This run uses the ASAP7 PDK with modified .lib files. The gates' delay, capacitance and power values were changed, so the results differ from those of the original ASAP7. The other PDK files (.lef, .gds, wire RC) are unchanged.

`config.mk`:
```
export PLATFORM = asap7
export DESIGN_NAME = ps2_scancode_decoder
export DESIGN_NICKNAME = d
export VERILOG_FILES = /design/src/rtl/ps2_pkg.sv /design/src/rtl/ps2_ascii_rom.sv /design/src/rtl/ps2_scancode_decoder.sv
export SDC_FILE = /design/constraint.sdc
export NUM_CORES = 1
export LEC_CHECK = 0
export ABC_AREA = 1
export BUFFER_PORTS_ARGS = -buffer_cell BUFx2_ASAP7_75t_R
export CAP_MARGIN = 20
export CORE_ASPECT_RATIO = 1.4
export CORE_MARGIN = 1
export CORE_UTILIZATION = 50
export CORNER = WC
export CTS_CLUSTER_SIZE = 14
export DETAILED_ROUTE_END_ITERATION = 10
export GPL_ROUTABILITY_DRIVEN = 0
export PLACE_DENSITY = 0.71
export SYNTH_ARGS = -nofsm -noshare
export SYNTH_HDL_FRONTEND = slang
export SYNTH_SLANG_ARGS = --single-unit
export WC_NLDM_LIB_FILES = /design/modified/asap7sc7p5t_AO_RVT_SS_nldm_211120.lib /design/modified/asap7sc7p5t_INVBUF_RVT_SS_nldm_220122.lib /design/modified/asap7sc7p5t_OA_RVT_SS_nldm_211120.lib /design/modified/asap7sc7p5t_SIMPLE_RVT_SS_nldm_211120.lib /design/modified/asap7sc7p5t_SEQ_RVT_SS_nldm_220123.lib
```
`constraint.sdc`:
```
# times in ps, capacitances in fF
create_clock -name clk -period 299 [get_ports clk]
set_input_delay 44.85 -clock clk [delete_from_list [all_inputs] [get_ports clk]]
set_output_delay 44.85 -clock clk [all_outputs]
set_load 5 [all_outputs]
```
`src/rtl/ps2_pkg.sv`:
```
// Shared constants and types for the PS/2 scan-code decoder slice.
package ps2_pkg;

  localparam logic [7:0] PFX_EXT   = 8'hE0;
  localparam logic [7:0] PFX_BRK   = 8'hF0;
  localparam logic [7:0] PFX_PAUSE = 8'hE1;
  localparam logic [7:0] SC_LSHIFT = 8'h12;
  localparam logic [7:0] SC_RSHIFT = 8'h59;
  localparam logic [7:0] BAT_OK    = 8'hAA;
  localparam logic [7:0] ACK       = 8'hFA;

  typedef enum logic [1:0] {
    IDLE,
    POP,
    GAP,
    DEC
  } state_t;

  // Keyboard status/response bytes that never form part of a key code.
  function automatic logic is_ctrl_byte(input logic [7:0] b);
    case (b)
      8'h00, BAT_OK, 8'hEE, ACK, 8'hFC, 8'hFD, 8'hFE, 8'hFF: return 1'b1;
      default:                                               return 1'b0;
    endcase
  endfunction

endpackage

```
`src/rtl/ps2_ascii_rom.sv`:
```
// Combinational Set-2 scan code to ASCII lookup, shift selects upper case.
module ps2_ascii_rom
  import ps2_pkg::*;
(
  input  logic [7:0] code,
  input  logic       shift,
  output logic [7:0] ascii
);

  // Table lookup; letters are stored lower case and folded when shifted.
  always_comb begin
    ascii = '0;
    case (code)
      8'h1C: ascii = 8'h61; 8'h32: ascii = 8'h62; 8'h21: ascii = 8'h63;
      8'h23: ascii = 8'h64; 8'h24: ascii = 8'h65; 8'h2B: ascii = 8'h66;
      8'h34: ascii = 8'h67; 8'h33: ascii = 8'h68; 8'h43: ascii = 8'h69;
      8'h3B: ascii = 8'h6A; 8'h42: ascii = 8'h6B; 8'h4B: ascii = 8'h6C;
      8'h3A: ascii = 8'h6D; 8'h31: ascii = 8'h6E; 8'h44: ascii = 8'h6F;
      8'h4D: ascii = 8'h70; 8'h15: ascii = 8'h71; 8'h2D: ascii = 8'h72;
      8'h1B: ascii = 8'h73; 8'h2C: ascii = 8'h74; 8'h3C: ascii = 8'h75;
      8'h2A: ascii = 8'h76; 8'h1D: ascii = 8'h77; 8'h22: ascii = 8'h78;
      8'h35: ascii = 8'h79; 8'h1A: ascii = 8'h7A;
      8'h45: ascii = 8'h30; 8'h16: ascii = 8'h31; 8'h1E: ascii = 8'h32;
      8'h26: ascii = 8'h33; 8'h25: ascii = 8'h34; 8'h2E: ascii = 8'h35;
      8'h36: ascii = 8'h36; 8'h3D: ascii = 8'h37; 8'h3E: ascii = 8'h38;
      8'h46: ascii = 8'h39;
      8'h29: ascii = 8'h20;
      8'h5A: ascii = 8'h0D;
      8'h66: ascii = 8'h08;
      default: ascii = '0;
    endcase
    if (shift && ascii >= 8'h61 && ascii <= 8'h7A) ascii = ascii - 8'h20;
  end

endmodule

```
`src/rtl/ps2_scancode_decoder.sv`:
```
// Pops Set-2 bytes from the PS/2 receiver FIFO, strips prefixes and emits
// one registered key event per complete scan code.
module ps2_scancode_decoder
  import ps2_pkg::*;
#(
  parameter int unsigned CNT_W     = 8,
  parameter int unsigned PAUSE_LEN = 7
) (
  input  logic             clk,
  input  logic             clrn,
  input  logic [7:0]       data,
  input  logic             ready,
  input  logic             overflow,
  output logic             nextdata_n,
  output logic             key_valid,
  output logic [7:0]       key_code,
  output logic             key_ext,
  output logic             key_release,
  output logic             key_repeat,
  output logic [7:0]       ascii,
  output logic             key_down,
  output logic [7:0]       held_code,
  output logic [CNT_W-1:0] press_count,
  output logic             err
);

  localparam int unsigned PW = (PAUSE_LEN > 0) ? $clog2(PAUSE_LEN + 1) : 1;

  state_t        state;
  logic [7:0]    byte_r;
  logic          ext_f;
  logic          brk_f;
  logic          shift_l;
  logic          shift_r;
  logic          held_ext;
  logic [PW-1:0] pause_cnt;
  logic [7:0]    rom_ascii;
  logic          held_match;

  ps2_ascii_rom u_rom (
    .code  (byte_r),
    .shift (shift_l | shift_r),
    .ascii (rom_ascii)
  );

  assign held_match = key_down && (byte_r == held_code) && (ext_f == held_ext);

  // Pop/settle/decode sequencer with registered event outputs and key state.
  always_ff @(posedge clk or negedge clrn) begin
    if (!clrn) begin
      state       <= IDLE;
      nextdata_n  <= 1'b1;
      byte_r      <= '0;
      ext_f       <= 1'b0;
      brk_f       <= 1'b0;
      shift_l     <= 1'b0;
      shift_r     <= 1'b0;
      held_ext    <= 1'b0;
      pause_cnt   <= '0;
      key_valid   <= 1'b0;
      key_code    <= '0;
      key_ext     <= 1'b0;
      key_release <= 1'b0;
      key_repeat  <= 1'b0;
      ascii       <= '0;
      key_down    <= 1'b0;
      held_code   <= '0;
      press_count <= '0;
      err         <= 1'b0;
    end else begin
      key_valid <= 1'b0;
      err       <= overflow;
      case (state)
        IDLE: begin
          if (ready) begin
            byte_r     <= data;
            nextdata_n <= 1'b0;
            state      <= POP;
          end
        end
        POP: begin
          nextdata_n <= 1'b1;
          state      <= GAP;
        end
        GAP: state <= DEC;
        DEC: begin
          state <= IDLE;
          if (pause_cnt != '0) begin
            pause_cnt <= pause_cnt - PW'(1);
          end else if (byte_r == PFX_PAUSE) begin
            pause_cnt <= PW'(PAUSE_LEN);
            ext_f     <= 1'b0;
            brk_f     <= 1'b0;
          end else if (byte_r == PFX_EXT) begin
            ext_f <= 1'b1;
          end else if (byte_r == PFX_BRK) begin
            brk_f <= 1'b1;
          end else if (is_ctrl_byte(byte_r)) begin
            ext_f <= 1'b0;
            brk_f <= 1'b0;
          end else begin
            key_valid   <= 1'b1;
            key_code    <= byte_r;
            key_ext     <= ext_f;
            key_release <= brk_f;
            key_repeat  <= !brk_f && held_match;
            ascii       <= (ext_f || brk_f) ? 8'h00 : rom_ascii;
            ext_f       <= 1'b0;
            brk_f       <= 1'b0;
            if (!brk_f) begin
              if (!held_match) begin
                press_count <= press_count + CNT_W'(1);
                held_code   <= byte_r;
                held_ext    <= ext_f;
                key_down    <= 1'b1;
              end
            end else if (held_match) begin
              key_down <= 1'b0;
            end
            if (!ext_f && byte_r == SC_LSHIFT) shift_l <= !brk_f;
            if (!ext_f && byte_r == SC_RSHIFT) shift_r <= !brk_f;
          end
        end
        default: state <= IDLE;
      endcase
      // A fresh overflow means bytes were lost: drop any partial prefix
      // context; this overrides whatever DEC decided in the same cycle.
      if (overflow && !err) begin
        ext_f     <= 1'b0;
        brk_f     <= 1'b0;
        pause_cnt <= '0;
      end
    end
  end

endmodule

```
`asap7_excerpts/config.mk`:
```
# Some lines of asap7/config.mk
# The design's config.mk overrides what is set with ?=.
export DONT_USE_CELLS          = *x1p*_ASAP7* *xp*_ASAP7*
export DONT_USE_CELLS          += SDF* ICG*
export PLACE_DENSITY ?= 0.60
export MIN_ROUTING_LAYER       ?= M2
export MIN_CLK_ROUTING_LAYER   ?= M4
export MAX_ROUTING_LAYER       ?= M7
```
`asap7_excerpts/tech.lef`:
```
# Some lines of asap7/lef/asap7_tech_1x_201209.lef
LAYER M2
  TYPE ROUTING ;
  DIRECTION HORIZONTAL ;
  WIDTH 0.018 ;
  PITCH 0.045 0.036 ;
END M2
LAYER M3
  TYPE ROUTING ;
  DIRECTION VERTICAL ;
  PITCH 0.036 ;
  WIDTH 0.018 ;
END M3
LAYER M4
  TYPE ROUTING ;
  DIRECTION HORIZONTAL ;
  PITCH 0.048 ;
  WIDTH 0.024 ;
END M4
LAYER M5
  TYPE ROUTING ;
  DIRECTION VERTICAL ;
  PITCH 0.048 ;
  WIDTH 0.024 ;
END M5
LAYER M6
  TYPE ROUTING ;
  DIRECTION HORIZONTAL ;
  PITCH 0.064 ;
  WIDTH 0.032 ;
END M6
LAYER M7
  TYPE ROUTING ;
  DIRECTION VERTICAL ;
  PITCH 0.064 ;
  WIDTH 0.032 ;
  TYPE ROUTING ;
  DIRECTION VERTICAL ;
END M7
# Some lines of asap7/lef/asap7sc7p5t_28_R_1x_220121a.lef
SITE asap7sc7p5t
  CLASS CORE ;
  SIZE 0.054 BY 0.270 ;
END asap7sc7p5t
```
`asap7_excerpts/setRC.tcl`:
```
# Some lines of asap7/setRC.tcl
# kohm/um and fF/um, for estimates until the routed wires are extracted.
set_layer_rc -layer M2 -resistance 4.62311E-02 -capacitance 1.84542E-01
set_layer_rc -layer M3 -resistance 3.63251E-02 -capacitance 1.53955E-01
set_layer_rc -layer M4 -resistance 2.03083E-02 -capacitance 1.89434E-01
set_layer_rc -layer M5 -resistance 1.93005E-02 -capacitance 1.71593E-01
set_layer_rc -layer M6 -resistance 1.18619E-02 -capacitance 1.76146E-01
set_layer_rc -layer M7 -resistance 1.25311E-02 -capacitance 1.47030E-01
set_wire_rc -signal -resistance 3.23151E-02 -capacitance 1.73323E-01
set_wire_rc -clock -resistance 5.13971E-02 -capacitance 1.44549E-01
```
`asap7_excerpts/modified/cells.lib`:
```
/* Modified .lib (not the original ASAP7 values) */
/* Excerpt of the modified library that the flow read. Cells: for some kinds of gate, the type with
   the most total area after synthesis (run 1). Some cells of the worst setup path after layout (run
   1) are included. Delay tables are given for some arcs of that path, cut to the rows and columns
   near its slews and loads. Of an arc's conditions, only those that set its delay on the path are
   kept. Further tables are examples, with their first few index points only. Units and nominal
   conditions, the same in each file, are given once. Other cells, attributes and tables are
   omitted. */
/* /design/modified/asap7sc7p5t_AO_RVT_SS_nldm_211120.lib (modified) */
library (asap7sc7p5t_AO_RVT_SS_nldm_211120) {
  delay_model : table_lookup;
  capacitive_load_unit (1,ff);
  leakage_power_unit : "1pW";
  time_unit : "1ps";
  voltage_unit : "1V";
  nom_voltage : 0.63;
  lu_table_template (delay_template_7x7_x1) {
    variable_1 : input_net_transition;
    variable_2 : total_output_net_capacitance;
  }
  cell (AOI21x1_ASAP7_75t_R) {
    area : 0.11664;
    leakage_power () {
      value : 1338.49;
    }
    pin (Y) {
      direction : output;
      function : "(!A1 * !B) + (!A2 * !B)";
      timing () {
        related_pin : "A1";
        timing_sense : negative_unate;
        timing_type : combinational;
        cell_rise (delay_template_7x7_x1) {
          index_1 ("5, 10, 20");
          index_2 ("0.36, 0.72");
          values ( \
            "8.91293, 10.732", \
            "9.79272, 11.625", \
            "11.4577, 13.3795" \
          );
        }
      }
    }
    pin (A1) {
      direction : input;
      capacitance : 1.18387;
      rise_capacitance : 1.17393;
      fall_capacitance : 1.18387;
    }
    pin (A2) {
      direction : input;
      capacitance : 1.01815;
      rise_capacitance : 1.01815;
      fall_capacitance : 1.01557;
    }
    pin (B) {
      direction : input;
      capacitance : 1.2263;
      rise_capacitance : 1.2263;
      fall_capacitance : 1.22388;
    }
  }
}
/* /design/modified/asap7sc7p5t_INVBUF_RVT_SS_nldm_220122.lib (modified) */
library (asap7sc7p5t_INVBUF_RVT_SS_nldm_211120) {
  lu_table_template (delay_template_7x7_x1) {
    variable_1 : input_net_transition;
    variable_2 : total_output_net_capacitance;
  }
  cell (BUFx3_ASAP7_75t_R) {
    area : 0.08748;
    pin (Y) {
      direction : output;
      function : "A";
      timing () {
        related_pin : "A";
        timing_sense : positive_unate;
        timing_type : combinational;
        cell_fall (delay_template_7x7_x1) {
          index_1 ("20, 40, 80");
          index_2 ("1.44, 2.88, 5.76");
          values ( \
            "16.2467, 18.0772, 21.1304", \
            "20.0012, 21.8178, 24.8825", \
            "25.7223, 27.7131, 30.912" \
          );
        }
      }
    }
    pin (A) {
      direction : input;
      capacitance : 0.511305;
      rise_capacitance : 0.511261;
      fall_capacitance : 0.511305;
    }
  }
  cell (BUFx6f_ASAP7_75t_R) {
    area : 0.1458;
    leakage_power () {
      value : 5714.29;
    }
    pin (Y) {
      direction : output;
      function : "A";
    }
    pin (A) {
      direction : input;
      capacitance : 0.973739;
      rise_capacitance : 0.973739;
      fall_capacitance : 0.972677;
    }
  }
  cell (INVx1_ASAP7_75t_R) {
    area : 0.04374;
    leakage_power () {
      value : 869.804;
    }
    pin (Y) {
      direction : output;
      function : "!A";
      timing () {
        related_pin : "A";
        timing_sense : negative_unate;
        timing_type : combinational;
        cell_rise (delay_template_7x7_x1) {
          index_1 ("10, 20, 40");
          index_2 ("1.44, 2.88, 5.76");
          values ( \
            "13.3043, 20.8098, 35.7215", \
            "16.2233, 23.7456, 38.6398", \
            "21.7292, 29.8937, 44.8309" \
          );
        }
      }
    }
    pin (A) {
      direction : input;
      capacitance : 0.526677;
      rise_capacitance : 0.526677;
      fall_capacitance : 0.526082;
    }
  }
}
/* /design/modified/asap7sc7p5t_OA_RVT_SS_nldm_211120.lib (modified) */
library (asap7sc7p5t_OA_RVT_SS_nldm_211120) {
  lu_table_template (delay_template_7x7_x1) {
    variable_1 : input_net_transition;
    variable_2 : total_output_net_capacitance;
  }
  power_lut_template (power_template_7x7_x1) {
    variable_1 : input_transition_time;
    variable_2 : total_output_net_capacitance;
  }
  cell (OA21x2_ASAP7_75t_R) {
    area : 0.10206;
    pin (Y) {
      direction : output;
      function : "(A1 * B) + (A2 * B)";
      timing () {
        related_pin : "B";
        timing_sense : positive_unate;
        timing_type : combinational;
        when : "(A1 * !A2)";
        cell_rise (delay_template_7x7_x1) {
          index_1 ("10, 20");
          index_2 ("1.44, 2.88");
          values ( \
            "19.6412, 23.1109", \
            "21.1428, 24.6191" \
          );
        }
      }
    }
    pin (A1) {
      direction : input;
      capacitance : 0.538655;
      rise_capacitance : 0.533748;
      fall_capacitance : 0.538655;
    }
    pin (A2) {
      direction : input;
      capacitance : 0.57007;
      rise_capacitance : 0.57007;
      fall_capacitance : 0.569252;
    }
    pin (B) {
      direction : input;
      capacitance : 0.558188;
      rise_capacitance : 0.558188;
      fall_capacitance : 0.551824;
    }
  }
  cell (OAI21x1_ASAP7_75t_R) {
    area : 0.11664;
    leakage_power () {
      value : 1641.92;
    }
    pin (Y) {
      direction : output;
      function : "(!A1 * !A2) + (!B)";
      internal_power () {
        related_pin : "B";
        when : "(!A1 * A2)";
        rise_power (power_template_7x7_x1) {
          index_1 ("5, 10");
          index_2 ("0.72, 1.44");
          values ( \
            "0.42431, 0.429619", \
            "0.416768, 0.422066" \
          );
        }
      }
    }
    pin (A1) {
      direction : input;
      capacitance : 1.07965;
      rise_capacitance : 1.07965;
      fall_capacitance : 1.0694;
    }
    pin (A2) {
      direction : input;
      capacitance : 0.918085;
      rise_capacitance : 0.918085;
      fall_capacitance : 0.916124;
    }
    pin (B) {
      direction : input;
      capacitance : 1.22594;
      rise_capacitance : 1.22497;
      fall_capacitance : 1.22594;
    }
  }
}
/* /design/modified/asap7sc7p5t_SIMPLE_RVT_SS_nldm_211120.lib (modified) */
library (asap7sc7p5t_SIMPLE_RVT_SS_nldm_211120) {
  lu_table_template (delay_template_7x7_x1) {
    variable_1 : input_net_transition;
    variable_2 : total_output_net_capacitance;
  }
  power_lut_template (power_template_7x7_x1) {
    variable_1 : input_transition_time;
    variable_2 : total_output_net_capacitance;
  }
  cell (AND2x2_ASAP7_75t_R) {
    area : 0.08748;
    leakage_power () {
      value : 3500.61;
    }
    pin (Y) {
      direction : output;
      function : "(A * B)";
      timing () {
        related_pin : "A";
        timing_sense : positive_unate;
        timing_type : combinational;
        cell_rise (delay_template_7x7_x1) {
          index_1 ("5, 10");
          index_2 ("1.44, 2.88");
          values ( \
            "24.9318, 29.9309", \
            "26.1882, 31.1848" \
          );
        }
      }
    }
    pin (A) {
      direction : input;
      capacitance : 0.53252;
      rise_capacitance : 0.53252;
      fall_capacitance : 0.520213;
    }
    pin (B) {
      direction : input;
      capacitance : 0.583562;
      rise_capacitance : 0.582967;
      fall_capacitance : 0.583562;
    }
  }
  cell (NAND2x1_ASAP7_75t_R) {
    area : 0.08748;
    leakage_power () {
      value : 866.915;
    }
    pin (Y) {
      direction : output;
      function : "(!A) + (!B)";
      internal_power () {
        related_pin : "B";
        rise_power (power_template_7x7_x1) {
          index_1 ("5, 10, 20");
          index_2 ("0.72, 1.44");
          values ( \
            "0.209026, 0.215564", \
            "0.200441, 0.208628", \
            "0.193775, 0.198191" \
          );
        }
      }
    }
    pin (A) {
      direction : input;
      capacitance : 0.971144;
      rise_capacitance : 0.971144;
      fall_capacitance : 0.937041;
    }
    pin (B) {
      direction : input;
      capacitance : 0.970666;
      rise_capacitance : 0.97057;
      fall_capacitance : 0.970666;
    }
  }
  cell (NAND2x2_ASAP7_75t_R) {
    area : 0.1458;
    pin (Y) {
      direction : output;
      function : "(!A) + (!B)";
      timing () {
        related_pin : "B";
        timing_sense : negative_unate;
        timing_type : combinational;
        cell_fall (delay_template_7x7_x1) {
          index_1 ("20, 40, 80");
          index_2 ("1.44, 2.88, 5.76");
          values ( \
            "8.4463, 10.6742, 14.5799", \
            "10.8528, 13.9456, 18.7535", \
            "13.9004, 18.1767, 24.7542" \
          );
        }
      }
    }
    pin (A) {
      direction : input;
      capacitance : 1.88078;
      rise_capacitance : 1.88078;
      fall_capacitance : 1.81685;
    }
    pin (B) {
      direction : input;
      capacitance : 2.0065;
      rise_capacitance : 2.0065;
      fall_capacitance : 2.00407;
    }
  }
  cell (NOR2x1_ASAP7_75t_R) {
    area : 0.08748;
    leakage_power () {
      value : 1785.34;
    }
    pin (Y) {
      direction : output;
      function : "(!A * !B)";
    }
    pin (A) {
      direction : input;
      capacitance : 0.930803;
      rise_capacitance : 0.903961;
      fall_capacitance : 0.930803;
    }
    pin (B) {
      direction : input;
      capacitance : 0.946097;
      rise_capacitance : 0.946097;
      fall_capacitance : 0.944392;
    }
  }
  cell (NOR2x2_ASAP7_75t_R) {
    area : 0.1458;
    pin (Y) {
      direction : output;
      function : "(!A * !B)";
      timing () {
        related_pin : "A";
        timing_sense : negative_unate;
        timing_type : combinational;
        cell_rise (delay_template_7x7_x1) {
          index_1 ("20, 40");
          index_2 ("1.44, 2.88, 5.76");
          values ( \
            "16.5544, 20.8638, 29.3232", \
            "19.9563, 25.0471, 34.0348" \
          );
        }
      }
    }
    pin (A) {
      direction : input;
      capacitance : 1.79203;
      rise_capacitance : 1.74095;
      fall_capacitance : 1.79203;
    }
    pin (B) {
      direction : input;
      capacitance : 1.90795;
      rise_capacitance : 1.90795;
      fall_capacitance : 1.90545;
    }
  }
  cell (OR3x1_ASAP7_75t_R) {
    area : 0.08748;
    leakage_power () {
      value : 1345.95;
    }
    pin (Y) {
      direction : output;
      function : "(A) + (B) + (C)";
      timing () {
        related_pin : "A";
        timing_sense : positive_unate;
        timing_type : combinational;
        cell_rise (delay_template_7x7_x1) {
          index_1 ("5, 10");
          index_2 ("0.72, 1.44");
          values ( \
            "11.743, 14.7179", \
            "12.8076, 15.7971" \
          );
        }
      }
    }
    pin (A) {
      direction : input;
      capacitance : 0.609589;
      rise_capacitance : 0.609589;
      fall_capacitance : 0.608767;
    }
    pin (B) {
      direction : input;
      capacitance : 0.567102;
      rise_capacitance : 0.559783;
      fall_capacitance : 0.567102;
    }
    pin (C) {
      direction : input;
      capacitance : 0.567681;
      rise_capacitance : 0.557764;
      fall_capacitance : 0.567681;
    }
  }
  cell (TIEHIx1_ASAP7_75t_R) {
    area : 0.04374;
    leakage_power () {
      value : 1.74921;
    }
    pin (H) {
      direction : output;
      function : "1";
    }
  }
  cell (XOR2x2_ASAP7_75t_R) {
    area : 0.16038;
    leakage_power () {
      value : 4213.16;
    }
    pin (Y) {
      direction : output;
      function : "(A * !B) + (!A * B)";
      timing () {
        related_pin : "A";
        timing_sense : positive_unate;
        timing_type : combinational;
        when : "!B";
        cell_rise (delay_template_7x7_x1) {
          index_1 ("5, 10, 20");
          index_2 ("1.44, 2.88");
          values ( \
            "26.5652, 31.4754", \
            "27.7366, 32.6362", \
            "29.7544, 34.6539" \
          );
        }
      }
    }
    pin (A) {
      direction : input;
      capacitance : 0.754057;
      rise_capacitance : 0.697321;
      fall_capacitance : 0.754057;
    }
    pin (B) {
      direction : input;
      capacitance : 0.802029;
      rise_capacitance : 0.802029;
      fall_capacitance : 0.794905;
    }
  }
}
/* /design/modified/asap7sc7p5t_SEQ_RVT_SS_nldm_220123.lib (modified) */
library (asap7sc7p5t_SEQ_RVT_SS_nldm_220123) {
  lu_table_template (delay_template_7x7) {
    variable_1 : input_net_transition;
    variable_2 : total_output_net_capacitance;
  }
  power_lut_template (passive_power_template_7x1) {
    variable_1 : input_transition_time;
  }
  cell (DFFASRHQNx1_ASAP7_75t_R) {
    area : 0.37908;
    leakage_power () {
      value : 3003.29;
    }
    pin (QN) {
      direction : output;
      function : "IQN";
      timing () {
        related_pin : "CLK";
        timing_sense : non_unate;
        timing_type : rising_edge;
        cell_fall (delay_template_7x7) {
          index_1 ("20, 40");
          index_2 ("1.44, 2.88");
          values ( \
            "57.1378, 65.6598", \
            "61.2804, 69.8082" \
          );
        }
      }
    }
    pin (CLK) {
      direction : input;
      capacitance : 0.47304;
      rise_capacitance : 0.47304;
      fall_capacitance : 0.472402;
      internal_power () {
        when : "(!D * !RESETN * !SETN * !QN)";
        rise_power (passive_power_template_7x1) {
          index_1 ("5, 10");
          values ( \
            "0.360856, 0.358183" \
          );
        }
      }
    }
    pin (D) {
      direction : input;
      capacitance : 0.575314;
      rise_capacitance : 0.575314;
      fall_capacitance : 0.568645;
    }
    pin (RESETN) {
      direction : input;
      capacitance : 0.767387;
      rise_capacitance : 0.767387;
      fall_capacitance : 0.764162;
    }
    pin (SETN) {
      direction : input;
      capacitance : 1.11879;
      rise_capacitance : 1.11879;
      fall_capacitance : 1.11823;
    }
    ff (IQN,IQNN) {
      clear : "!SETN";
      clocked_on : "CLK";
      next_state : "!D";
      preset : "!RESETN";
    }
  }
}
```
The following results are with the modified .lib, not the original.
### Yosys cells after proc, flatten, opt, wreduce, memory -nomap -nowiden

Memory sizes are Yosys's and may differ from the RTL's.
Cells that the tools add are included.

| word-level totals | value |
|---|---|
| input port bits | 12 |
| memories kept | 1 |
| bits in read-only memories | 896 |
| bits in registers | 57 |
| output and inout bits | 39 |
| word-level logic and storage cells | 123 |

| cells by class | value |
|---|---|
| mux-type cells | 38 |
| bitwise logic cells | 8 |
| $lt $le $gt $ge | 2 |
| equality and inequality tests | 23 |
| add/subtract/negate cells | 3 |
| reductions and logical operators | 29 |

Memories:

| memory | words | width | read ports | clocked after Yosys merged registers in | write ports | RTL line | text |
|---|---|---|---|---|---|---|---|
| (name not given) | 128 | 7 | 1 | 0 | 0 | ps2_ascii_rom.sv:13 | `case (code)` |

Operators by type and width:

| operator | number |
|---|---|
| 8-bit equality test, second input constant | 10 |
| 1-bit two-way mux | 28 |
| 8-bit two-way mux | 3 |
| 8-bit AND reduction | 2 |
| 7-bit AND reduction | 2 |
| 3-bit two-way mux | 4 |
| 8-bit by 1-bit adder with 8-bit output, second input constant | 1 |
| 8-bit by 5-bit equality test with 1-bit output, second input constant | 1 |
| 8-bit by 7-bit equality test with 1-bit output, second input constant | 1 |
| 8-bit equality test | 1 |
| 8-bit by 7-bit greater-or-equal comparator with 1-bit output, second input constant | 1 |
| 8-bit by 7-bit less-or-equal comparator with 1-bit output, second input constant | 1 |
| 1-bit logical AND | 8 |
| 8-bit logical NOT | 1 |
| 2-bit one-hot mux with 4 select lines | 1 |
| 8-bit OR reduction | 1 |
| 8-bit by 6-bit subtractor with 8-bit output, second input constant | 1 |
| 1-bit inverter | 7 |
| 2-bit AND reduction | 3 |
| 3-bit AND reduction | 2 |
| 6-bit AND reduction | 1 |
| 3-bit nonzero test | 2 |
| 2-bit equality test, second input constant | 2 |
| 2-bit by 1-bit inequality test with 1-bit output, second input constant | 2 |
| other kinds (13) | 17 |

### Longest topological paths before layout

Gate-level depths: netlist (run 1).

| depth | value |
|---|---|
| depth after elaboration | 14 |
| depth in mapped cells | 12 |
| mapped depth without buffers | 10 |

### Cells and area by module

A second synthesis (run 1) with hierarchy kept.

| unflattened totals | value |
|---|---|
| cell total of the unflattened synthesis | 518 |
| area, all modules | 67.243 um^2 |

By module, submodules not included:

| module | area an instance (um^2) | cells an instance | times used |
|---|---|---|---|
| ps2_scancode_decoder | 51.730 | 362 | 1 |
| ps2_ascii_rom | 15.513 | 156 | 1 |

### Worst setup path before layout (run 1)

Ideal clock, no wire load.

| path | value |
|---|---|
| path kind | register -> register |
| start | reg byte_r[0] |
| end | reg held_code[3] |
| required time | 278.3 ps |
| arrival | 257.8 ps |
| path buffers | 2 |
| slack | 20.5 ps |
| cell stages (with the launch flop) | 12 |
| library setup time | 20.7 ps |
| cells stage by stage | DFFASRHQNx1 INVx2 NAND2x2 INVx2 NAND2x2 NOR2x2 NOR2x2 NAND2x2 BUFx4f BUFx3 OAI21x1 OAI21x1 |

| on the way | value |
|---|---|
| cells in the longest elaborated chain, start to end | 10 |
| elaborated cells on any way between the ends | 27 |

RTL lines:

| item | RTL line | text |
|---|---|---|
| start: declaration | ps2_scancode_decoder.sv:30 | `logic [7:0] byte_r;` |
| start signal: assignment | ps2_scancode_decoder.sv:76 | `byte_r <= data;` |
| 8-bit equality test or 8-bit logical NOT (tied branches) | ps2_pkg.sv:21 | `case (b)` |
| 8-bit OR reduction | ps2_pkg.sv:21 |  |
| 1-bit two-way mux | ps2_pkg.sv:21 |  |
| 1-bit two-way mux | ps2_scancode_decoder.sv:96 | `end else if (byte_r == PFX_BRK) begin` |
| 1-bit two-way mux | ps2_scancode_decoder.sv:94 | `end else if (byte_r == PFX_EXT) begin` |
| 1-bit two-way mux | ps2_scancode_decoder.sv:90 | `end else if (byte_r == PFX_PAUSE) begin` |
| 1-bit two-way mux | ps2_scancode_decoder.sv:88 | `if (pause_cnt != '0) begin` |
| 1-bit two-way mux | ps2_scancode_decoder.sv:73 | `case (state)` |
| 1-bit inverter (no line) | -- |  |
| 8-bit AND reduction (no line) * | -- |  |
| end signal: assignment | ps2_scancode_decoder.sv:113 | `held_code <= byte_r;` |
| end: declaration | ps2_scancode_decoder.sv:22 | `output logic [7:0] held_code,` |

Mark *: on every way between the ends. The rest lies on a longest branch, timed or not. The select of a mux whose other input is x is not followed.
A chain may end at the register's enable or synchronous reset.

### Worst setup path in the final report (run 1)

| path | value |
|---|---|
| start | reg byte_r[0] |
| end | reg key_code[6] |

| on the way | value |
|---|---|
| cells in the longest elaborated chain, start to end | 10 |
| elaborated cells on any way between the ends | 23 |

RTL lines:

| item | RTL line | text |
|---|---|---|
| 8-bit equality test or 8-bit logical NOT (tied branches) | ps2_pkg.sv:21 |  |
| 8-bit OR reduction | ps2_pkg.sv:21 |  |
| 1-bit two-way mux | ps2_pkg.sv:21 |  |
| 1-bit two-way mux | ps2_scancode_decoder.sv:96 |  |
| 1-bit two-way mux | ps2_scancode_decoder.sv:94 |  |
| 1-bit two-way mux | ps2_scancode_decoder.sv:90 |  |
| 1-bit two-way mux | ps2_scancode_decoder.sv:88 |  |
| 1-bit two-way mux | ps2_scancode_decoder.sv:73 |  |
| 1-bit inverter (no line) | -- |  |
| 6-bit AND reduction (no line) * | -- |  |
| end signal: assignment | ps2_scancode_decoder.sv:103 | `key_code <= byte_r;` |
| end: declaration | ps2_scancode_decoder.sv:16 | `output logic [7:0] key_code,` |

Marks and branches as above.

### Cells and area after synthesis (run 1), for the excerpt's cell types

Instances and area:

| library cell | number | area of all instances (um^2) |
|---|---|---|
| DFFASRHQNx1 | 56 | 21.228 |
| OAI21x1 | 81 | 9.448 |
| NAND2x1 | 77 | 6.736 |
| INVx1 | 89 | 3.893 |
| OA21x2 | 19 | 1.939 |
| AOI21x1 | 14 | 1.633 |
| NAND2x2 | 9 | 1.312 |
| NOR2x1 | 15 | 1.312 |
| OR3x1 | 15 | 1.312 |
| XOR2x2 | 6 | 0.962 |
| BUFx6f | 6 | 0.875 |
| AND2x2 | 9 | 0.787 |
| BUFx3 | 8 | 0.700 |
| NOR2x2 | 4 | 0.583 |
| TIEHIx1 | 1 | 0.044 |
| other types (20) | 71 | 7.771 |
| all cells | 480 | 60.536 |

### Worst setup path after layout (run 1), arc by arc

With extracted wires. A load is pins plus wire; the timer also models wire resistance, so a delay can differ from the table's value at that load.

| launch | value |
|---|---|
| path kind | register -> register |
| launch clock arrival | 45.7 ps |

Arc by arc:

| library cell | arc | edge in and out | wire delay to the input (ps) | input transition (ps) | fanout | load capacitance (fF) | arc delay (ps) |
|---|---|---|---|---|---|---|---|
| DFFASRHQNx1 | CLK->QN | rise->fall | 0.0 | 28.1 | 3 | 2.18 | 63.2 |
| BUFx3 | A->Y | fall->fall | 0.1 | 32.1 | 4 | 5.63 | 23.1 |
| NAND2x2 | B->Y | fall->rise | 0.5 | 14.8 | 5 | 6.68 | 20.0 |
| NOR2x2 | B->Y | rise->fall | 0.5 | 36.1 | 3 | 3.04 | 22.8 |
| INVx1 | A->Y | fall->rise | 0.3 | 25.3 | 2 | 1.66 | 18.8 |
| OAI21x1 | A2->Y | rise->fall | 0.2 | 24.8 | 3 | 3.90 | 18.0 |
| NOR2x2 | A->Y | fall->rise | 0.2 | 28.1 | 2 | 3.48 | 24.2 |
| NAND2x2 | B->Y | rise->fall | 0.4 | 30.6 | 3 | 4.33 | 14.4 |
| BUFx6f | A->Y | fall->fall | 0.3 | 18.2 | 28 | 28.38 | 23.0 |
| NAND2x1 | B->Y | fall->rise | 9.5 | 43.8 | 1 | 0.66 | 14.2 |
| OA21x2 | B->Y | rise->rise | 0.1 | 14.9 | 1 | 0.68 | 18.5 |

| end of the path | value |
|---|---|
| arrival | 317.9 ps |
| required time | 328.1 ps |
| slack | 10.2 ps |

The following results are with the modified .lib, not the original.
==> results of run 1 <==
-- layout by cell type, fill, tap and decap left out, drive strengths merged --
| cell type | synthesis | final |
|---|---|---|
| OR4 | 5 | 5 |
| OAI22 | 4 | 4 |
| NOR2 | 19 | 19 |
| OR2 | 8 | 8 |
| AO22 | 2 | 2 |
| TIELO | 1 | 1 |
| XNOR2 | 5 | 5 |
| NAND2 | 86 | 86 |
| AOI211 | 1 | 1 |
| NAND3 | 7 | 7 |
| DFFASRHQN | 56 | 56 |
| OAI21 | 81 | 81 |
| AOI22 | 1 | 1 |
| TIEHI | 1 | 56 |
| NOR3 | 1 | 1 |
| AND2 | 9 | 9 |
| AO21 | 15 | 15 |
| OA21 | 19 | 19 |
| XOR2 | 6 | 6 |
| OR3 | 15 | 15 |
| CKINVDC | 0 | 1 |
| INV | 100 | 101 |
| AOI21 | 14 | 14 |
| BUF | 24 | 85 |
-- timing repair --
action | in CTS | in global routing
hold buffers | 1 | 0
endpoints found under the setup margin | 0 | 3
hold endpoints to repair | 1 | 0
setup buffers | 0 | 6
-- per-layer routing --
layer / vias up / track usage [%]
M4: 34 / 1.740
M1: 1667 / -
M2: 2366 / 18.42
M6: 0 / 0
M5: 0 / 2.028
M3: 209 / 21.16
M7: - / 0
-- flip-flops by register name, indices dropped and copies added (netlist names), 2 cells and up --
signal / flops
state: 2
ascii: 7
key_code: 8
press_count: 8
byte_r: 8
held_code: 8
pause_cnt: 3
-- logic make-up after synthesis --
logic type / count (synthesis)
AOI/OAI and AO/OA: 137
xor gates and xnor gates: 11
buffers and inverters: 124
DFF: 56
other: 2
and+or+nand+nor: 150
-- how the worst max path moves through the flow --
stage / start / endpoint / slack, ps / cells past startpoint
final: byte_r[0] / key_code[6] / 10 / 10
after CTS: byte_r[5] / held_code[2] / 10 / 9
after detailed placement: byte_r[5] / held_code[2] / 12 / 9
after global routing: byte_r[0] / key_code[5] / 4 / 10
after global placement: byte_r[1] / key_down / 16 / 11
after floorplan: byte_r[0] / held_code[3] / 21 / 11
-- report_power, final --
group	internal (mW)	switching (mW)
Clock	0.0349	0.0610
Sequential	0.428	0.0512
Combinational	0.428	0.603
-- metrics by stage --
stage                     worst slack (ps)  util (%)  total power [mW]  std cells  hold WS (ps)
after CTS                            10.02     59.74             1.587        686         5.139
final                                10.16     60.33             1.606        692         4.979
after detailed placement             12.27     58.78             1.495        677         48.51
after global placement               15.88     58.78             1.488        677         48.35
after global routing                 3.949     60.33             1.654        692         4.255
after floorplan                      20.51         -             1.365        535         19.14
-- worst register-to-register path: cells and delay by family, from the launching register on --
family / cells / stage delay [ps]
DFF: 1 / 63
AOI/OAI and AO/OA: 2 / 37
and+or+nand+nor: 5 / 107
buffers and inverters: 3 / 66
-- final cells by class --
type | instances | area, um^2 | share of cell area, %
flip-flops and latches | 56 | 21.23 | 30.03
repair buffers | 79 | 6.590 | 9.322
well taps | 94 | 2.741 | 3.877
tie cells | 57 | 2.493 | 3.527
multi-input cells | 298 | 31.90 | 45.12
clock buffers | 6 | 0.6561 | 0.9280
inverters | 100 | 4.695 | 6.641
clock inverters | 2 | 0.3937 | 0.5568
==> impl_results.md, run 1 <==
- Status: complete, no violations
- Syn Inst Count: 480
- Clock tree from TritonCTS: done
- CP Cell Sequence: BUFx3 > NAND2x2 > NOR2x2 > INVx1 > OAI21x1 > NOR2x2 > NAND2x2 > BUFx6f > NAND2x1 > OA21x2
- Setup CP Type: flop to flop
- First DRT Iteration DRCs: 115
- CTS buffer count: 5
- Critical path launch point type: flop
- Die X: 11.30 um
- CTS clk-pin slew, worst paths: 28 ps
- Peak supply drop: roughly 0.0076 V
- Max_slew headroom: 67.60%
- Largest family of logic cells by synthesized area: compound AO/OA/AOI/OAI gates
- Max-cap violations: 0
- Max layer used: M5
- Grt total ovfl: 0
- Cell taking the most area after synthesis: DFFASRHQNx1
- Type of the tightest min-delay check: input pin to async pin
- Routed wl M3: 704 um
- Fmax: ~3.5 GHz
- CP max FO: 28
- H-tree depth: 2
- Crit end category: flop
- Root buf cell: BUFx4
- CP max stage delay: 63 ps
- Reg2reg end: key_code[6]
- DRT Pass-1 Iters: 2
- Vias per cell: 6.179
- R2R Setup Slk: just over 10 ps
- Seq cells post-synth: 56
- Adder-cell share of the synthesized area: 0%
- Global-route wire length before repair: 1.964 mm
- Share of flip-flops with an asynchronous set or reset: 100.0%
- Netlist cell types: 35
- CP Data Arrival Time: 318 ps
- Leakage: 670.9 nW
- Residual DRC: 0
- Worst-Skew Late Latency: 47 ps
- Buf/Inv on CP: 3
- Total detailed-routing wirelength: 1.230 mm
- Antenna Nets Post-Route: 0
- I/O Buffers: between 40 and 50
- Simple-gate share of the synthesized area: 24.16%
- Dpl cell area: 68.88 um^2
- Half-perimeter wire length after placement: 1.006 mm
- Initial Utilization: 51.66%
- IO Count: 51
- XOR/XNOR Fraction of Synth Area: 2.938%
- DR vias: 4,276
- Top FF cell, synth: DFFASRHQNx1
- Finish-stage setup viols: 0
- Vias in the first global route: 4,041
- Synthesis Warnings: 1
- Most frequent cell after synthesis: INVx1
- DR WL/cell: 1.777 um
- Fin. Hold Viols: 0
- GR Util All Layers: 9.041%
- ANT cells: 0
- Deepest clock path buffer count: 2
- Std cell rows: 47
- Pwr/cell area: about 23,000 nW/um^2
- Finished Cell Area: 70.70 um^2
- CTS sink count: 56
- DR WL M4: 82 um
- Clock skew: between 4 and 5 ps
- Unrepaired setup endpoints after global routing: false
- Final Slew Violations: 0
- Synth cell count leaders: INVx1 (89), OAI21x1 (81), NAND2x1 (77)
- Layout area overhead: 16.79%
- Sequential area share after synthesis: 35.07%
- CP delay by family, top: simple AND/OR/NAND/NOR gates
- Share of cells above drive strength 1: 26.25%
- Period Utilization, post-route: 96.60%
- R2R cell count: 10
- Syn_area_per_cell: 0.1261 um^2
- Largest net degree at the start of global routing: 44
- Worst reg2reg startpoint: byte_r[0]
- Compound-Gate Fraction of Synth Area: 25.60%
- Core Box Area: between 100 and 150 um^2
- Fill count: 683
- Post-synth top area share: 35.07%
- Post-Syn Area: 60.54 um^2
- DIE HEIGHT: roughly 15 um
- Setup TNS: 0 ps
- Min Tclk post-route: 288.8 ps
- CTS resizes: 0
- CP required: 328 ps
- Post-route M2 wirelength: 411 um
- CP max stage cell: DFFASRHQNx1
- Nets: 609
- Synth top area cells: DFFASRHQNx1 (35%), OAI21x1 (16%), NAND2x1 (11%)
- Die ar.: 169.7 um^2
- Least-Margin Pin Slew: 103.7 ps
(Power assumes the default switching activity.)
==> run 2, diff against run 1 <==
- REMOVE_ABC_BUFFERS: default -> 1
The following results are with the modified .lib, not the original.
==> run 2 against run 1 <==
  * Clock skew grew 0.064 ps
  * Sequential cell count is the same
  * Die area is the same
  * Worst hold slack gained 5.0 ps
  * Total power grew 0.93%
  * Sequential share of layout area shrank 0.15 points
  * Critical endpoint is now key_code[1]
  * Worst setup slack lost 1.2 ps
  * Final cell count grew 0.14%
  * Count of clock-buffer cells in the layout grew 1
==> impl_results.md, run 2 (same netlist as run 1, synthesis figures left out) <==
- Vias in the first global route: 4,125
- H-tree depth: 2
- Power Internal: 0.9102 mW
- Setup CP Type: flop to flop
- Layout area overhead: 17.39%
- Comb pwr share: about 64%
- Global-route wire length before repair: a little under 2 mm
- Final Slew Violations: 0
- Residual DRC: 0
- Critical path launch point type: flop
- Flop pwr share: 29.2%
- CTS buffer count: 5
- DIE HEIGHT: 15.02 um
- Sw Ratio: a little over two fifths
- Dpl ws: ~11 ps
- Pwr/cell area: 22,810 nW/um^2
- Crit end category: flop
- Largest net degree at the start of global routing: 36
- Hold depth: 2
- Share of cells above drive strength 1: 27.38%
- CP Data Arrival Time: 316 ps
- Clock tree from TritonCTS: done
- CTS sink count: 56
- Worst-Skew Late Latency: ~46 ps
- Final worst setup slack: 8.980 ps
- Final Power: 1.621 mW
- Worst reg2reg startpoint: byte_r[5]
- Max_slew headroom: 68.15%
- Grt total ovfl: 0
- Final hold slack: ~10 ps
- Post-route M2 wirelength: 396 um
- Most frequent cells in the layout: INVx1 (87), OAI21x1 (81), NAND2x1 (75), DFFASRHQNx1 (56), TIEHIx1 (56)
- Die ar.: 169.7 um^2
- Die X: 11.30 um
- R2R cell count: 9
- ANT cells: 0
- Std cell rows: 47
- Clock power frac: 6.7%
- Nets: 611
- Worst hold start: overflow
- Worst setup startpoint: byte_r[5]
- Status: complete, no violations
- Root buf cell: BUFx4
- Finish-stage setup viols: 0
- First DRT Iteration DRCs: 57
- CP max FO: 34
- Net Sw Power: 0.7103 mW
- I/O Buffers: 49
- DR vias: about 4,300
- Unrepaired setup endpoints after global routing: true
- Half-perimeter wire length after placement: 955.1 um
- Least-Margin Pin Slew: just over 100 ps
- Fin util: about three fifths
- DRT Pass-1 Iters: 3
- Total detailed-routing wirelength: 1.198 mm
- CTS clk-pin slew, worst paths: 28 ps
- Deepest clock path buffer count: 2
- Max-cap violations: 0
- Peak supply drop: ~0.0069 V
- CP required: 325 ps
- Initial Utilization: about half
- Period Utilization, post-route: 97.00%
- Vias per cell: between 6 and 7
- Type of the tightest min-delay check: input pin to flop
- DR WL/cell: approximately 1.7 um
- Commonest non-fill, non-tap cell in the layout: INVx1
- Leakage: 678.2 nW
- Fin. Hold Viols: 0
- DR WL M4: 87 um
- Min Tclk post-route: 290.0 ps
- Core Box Area: about 120 um^2
- Clock skew: 4.758 ps
- GR Util All Layers: 9.050%
- Antenna Nets Post-Route: 0
- IO Count: 51
- Fmax: between 3 and 4 GHz
- Routed wl M3: ~670 um
==> run 2: changes by cell type in the layout (fill, tap and decap cells not counted), sizes merged <==
cell and change:
INV -1, BUF +3, CKINVDC -1
==> run 2: layout make-up <==
class                      count  area (um^2)
clock buffer                   7        1.035
fill                         691        46.12
inverter                     100        4.724
multi-input combinational    298        32.13
sequential                    56        21.23
tap                           94        2.741
tie                           57        2.493
timing repair buffer          81        6.707
==> run 2: layer usage <==
layer	up-vias	global-route usage [%]	part of all wire (%)
M6	0	0	0
M7	-	0	0
M4	45	1.909	7.3
M2	2362	18.42	33
M5	0	2.776	3.8
M3	221	20.52	56
M1	1670	-	-
==> run 2: stage by stage <==
step | cell area [um^2] | instances | TNS (ps)
after global placement | 69.05 | 679 | 0
after CTS | 70.16 | 687 | 0
after detailed placement | 69.05 | 679 | 0
after global routing | 71.06 | 693 | -7.319
after floorplan | 60.32 | 511 | -5290
final | 71.06 | 693 | 0
==> run 2: path summary, 6_finish.rpt <==
| check | endpoint | slack, ps |
|---|---|---|
| min | err | 10 |
| min reg2reg | held_code[4] | 57 |
| max | key_code[1] | 9 |
| max in group asynchronous | nextdata_n | 212 |
| max reg2reg | key_code[1] | 9 |
| min in group asynchronous | ascii[5] | 12 |
==> run 2: worst max-delay path, stage by stage, from the launching register on <==
cell and delay [ps]:
DFFASRHQNx1 52, BUFx3 19, INVx6 15, NAND2x2 18
OR2x6 29, OAI21x1 23, NOR2x2 25, NAND2x2 17
BUFx6f 25, OA21x2 28
==> run 2: what timing repair did <==
action,4_1_cts,5_1_grt
setup endpoints to repair,0,31
endpoints found under the hold margin,1,0
setup buffers,0,6
gates resized for setup,0,7
hold buffers,1,0
==> run 2: power groups by stage <==
stage / logic (mW) / registers [mW] / clock network, mW
2_1_floorplan: 0.783 / 0.516 / 0
3_3_place_gp: 1.00 / 0.486 / 0
3_5_place_dp: 1.01 / 0.487 / 0
4_1_cts: 1.01 / 0.482 / 0.111
5_1_grt: 1.08 / 0.478 / 0.115
6_report: 1.04 / 0.473 / 0.109
==> run 3, diff against run 2 <==
- ABC_AREA: 1 -> default
- PLACE_DENSITY: 0.71 -> 0.72
The following results are with the modified .lib, not the original.
==> run 3 against run 2 <==
  * The flow now finishes with violations (setup timing)
  * Synthesized cell count shrank 16%
  * Register-to-register slack lost 13 ps
  * Die area shrank 9.7%
  * Count of clock-buffer cells in the layout is the same
  * Final cell count shrank 6.2%
  * Non-clock buffer count grew 48
  * Maximum frequency shrank 4.2%
  * Clock power grew 7%
  * Largest power group unchanged
==> impl_results.md, run 3 <==
- First DRT Iteration DRCs: 103
- Most frequent cells in the layout: BUFx3 (64), DFFASRHQNx1 (56), TIEHIx1 (56), INVx1 (51), BUFx2 (50)
- Most frequent cell after synthesis: DFFASRHQNx1
- Failing checks: setup timing
- Top FF cell, synth: DFFASRHQNx1
- Finish-stage setup viols: 2
- Buf/Inv on CP: 3
- Final hold slack: 10.32 ps
- H-tree depth: 2
- Fmax: 3.302 GHz
- Max-cap violations: 0
- Final Slew Violations: 0
- DIE HEIGHT: 14.25 um
- DRT Pass-1 Iters: 4
- Period Utilization, post-route: 101.3%
- CP max stage delay: between 60 and 70 ps
- Clock power frac: 6.7%
- Min Tclk post-route: 302.8 ps
- ANT cells: 0
- Std cell rows: 45
- Stages on the worst setup path: 8
- I/O Buffers: 49
- Pwr/cell area: 25,290 nW/um^2
- Status: finished with violations
- Post-synth top area share: 39.60%
- Dpl ws: -8.900 ps
- Crit end category: flop
- Netlist cell types: 47
- Fill count: between 500 and 600
- Synth top area cells: DFFASRHQNx1 (40%), OA21x2 (5.5%), AO21x1 (5.2%)
- Commonest non-fill, non-tap cell in the layout: BUFx3
- Grt total ovfl: 0
- Clock skew: roughly 4.0 ps
- Sequential area share after synthesis: around 40%
- Setup CP Type: flop to flop
- Unrepaired setup endpoints after global routing: true
- Multi-input combinational cell area: 27.70 um^2
- Half-perimeter wire length after placement: 881.2 um
- Net Sw Power: roughly 0.63 mW
- Total detailed-routing wirelength: about 1.2 mm
- CP delay by family, top: simple AND/OR/NAND/NOR gates
- Register Area: 21.23 um^2
- Fin. Hold Viols: 0
- CTS sink count: 56
- Flop pwr share: between 20% and 30%
- DR WL/cell: 1.825 um
- Sw Ratio: 36.15%
- Die ar.: approximately 150 um^2
- Root buf cell: BUFx4
- DR vias: 4,223
- Largest net degree at the start of global routing: 35
- CTS clk-pin slew, worst paths: 27 ps
- Fin util: 65.59%
- Antenna Nets Post-Route: 0
- Critical path launch point type: flop
- Leakage: about 770 nW
- Worst-Skew Late Latency: 47 ps
- CP max stage cell: DFFASRHQNx1
- Global-route wire length before repair: 1.866 mm
- Power Internal: 1.118 mW
- Post-Syn Area: ~54 um^2
- Vias in the first global route: 3,911
- Syn_area_per_cell: 0.1337 um^2
- CP required: 328 ps
- Max_slew headroom: 69.17%
- CP max FO: 13
- Nets: roughly 570
- Seq cells post-synth: 56
- Setup TNS: -6.086 ps
- Die X: 10.75 um
- IO Count: 51
- CP Cell Sequence: BUFx6f > BUFx3 > AND3x2 > OA21x2 > OR4x2 > BUFx3 > OR5x1 > AOI21x1
- Share of flip-flops with an asynchronous set or reset: 100.0%
- Syn Inst Count: between 400 and 500
- Peak supply drop: 0.005929 V
- Initial Utilization: 50.75%
- CTS buffer count: 5
- Hold depth: 2
- CP Data Arrival Time: 332 ps
- Most frequent CP cell: BUFx3
- R2R cell count: 8
- Comb pwr share: 65.1%
- Clock tree from TritonCTS: done
- GR Util All Layers: a little under a tenth
- Vias per cell: 6.497
- Share of cells above drive strength 1: 43.04%
- Deepest clock path buffer count: 2
- Final worst setup slack: -3.832 ps
- Synth cell count leaders: DFFASRHQNx1 (56), INVx1 (53), AO21x1 (32)
- Synthesis Warnings: 1
- Layout area overhead: 29.24%
- Residual DRC: 0
- Type of the tightest min-delay check: input pin to flop
- Core Box Area: 105.6 um^2
- Least-Margin Pin Slew: 98.66 ps
- Cell taking the most area after synthesis: DFFASRHQNx1
-- run 3: cell types whose count changed in the layout (fill, tap and decap cells not counted), moves of 10 or more --
cell,delta
OA21x2,+10
AO21x1,+17
BUFx3,+39
NAND2x1,-50
AND3x1,+14
INVx1,-36
OAI21x1,-75
AOI21x1,-11
AND2x2,+10
-- run 3: per-stage QoR --
step	instances	instance area (um^2)	total power, mW
after CTS	636	67.42	1.700
after global routing	650	69.28	1.799
final	650	69.28	1.752
after floorplan	423	53.13	1.279
after detailed placement	620	64.92	1.556
after global placement	620	64.92	1.545
-- run 3: power by group through the flow --
stage / Sequential [mW] / Clock (mW) / Combinational (mW)
final: 0.495 / 0.117 / 1.14
after global routing: 0.499 / 0.123 / 1.18
after CTS: 0.496 / 0.118 / 1.09
after detailed placement: 0.504 / 0 / 1.05
after global placement: 0.503 / 0 / 1.04
after floorplan: 0.565 / 0 / 0.715
-- run 3: cell type report --
class                      count  share of cell area, %
inverter                      54                  3.514
tap                           90                  3.788
clock buffer                   7                  1.494
sequential                    56                  30.64
timing repair buffer         129                  16.48
multi-input combinational    256                  39.98
clock inverter                 1                 0.5051
tie                           57                  3.598
-- run 3: path summary, 6_finish.rpt --
kind                                start           end  slack [ps]
min in group asynchronous            clrn   key_code[0]          11
worst max-delay path            byte_r[4]       shift_l          -4
worst min-delay path             overflow           err          10
worst min register to register    shift_l       shift_l          51
max in group asynchronous            clrn  pause_cnt[1]         221
worst max register to register  byte_r[4]       shift_l          -4
-- run 3: what timing repair did --
action | CTS | global route
setup endpoints to repair | 26 | 28
hold buffers | 1 | 0
pin swaps | 6 | 17
cloned | 0 | 2
hold endpoints to repair | 1 | 0
setup buffers | 7 | 12
gates resized for setup | 8 | 11
-- run 3: worst register-to-register path, delay by kind of cell (launching register included) --
kind | cells | stage delay (ps)
buffers and inverters | 3 | 60
and+or+nand+nor | 3 | 125
AOI/OAI and AO/OA | 2 | 32
DFF | 1 | 69
-- run 3: layer usage --
metal  part of all wire [%]  track usage (%)  vias to the layer above  wire length, um
M7                        0                0                        -                0
M5                      4.0            3.222                        0               47
M4                      8.9            1.944                       51              106
M3                       55            21.01                      258              647
M6                        0                0                        0                0
M2                       32            19.76                     2325              384
M1                        -                -                     1589                -
-- run 3: logic make-up after synthesis --
logic type / count (synthesis) / share of synthesized area [%]
AO/OA/AOI/OAI: 101 / 20.59
XOR/XNOR: 19 / 5.847
adder cells (fa/ha/maj): 1 / 0.2448
buffers and inverters: 87 / 9.872
flip-flops: 56 / 39.60
other: 2 / 0.1632
AND/OR/NAND/NOR: 135 / 23.69
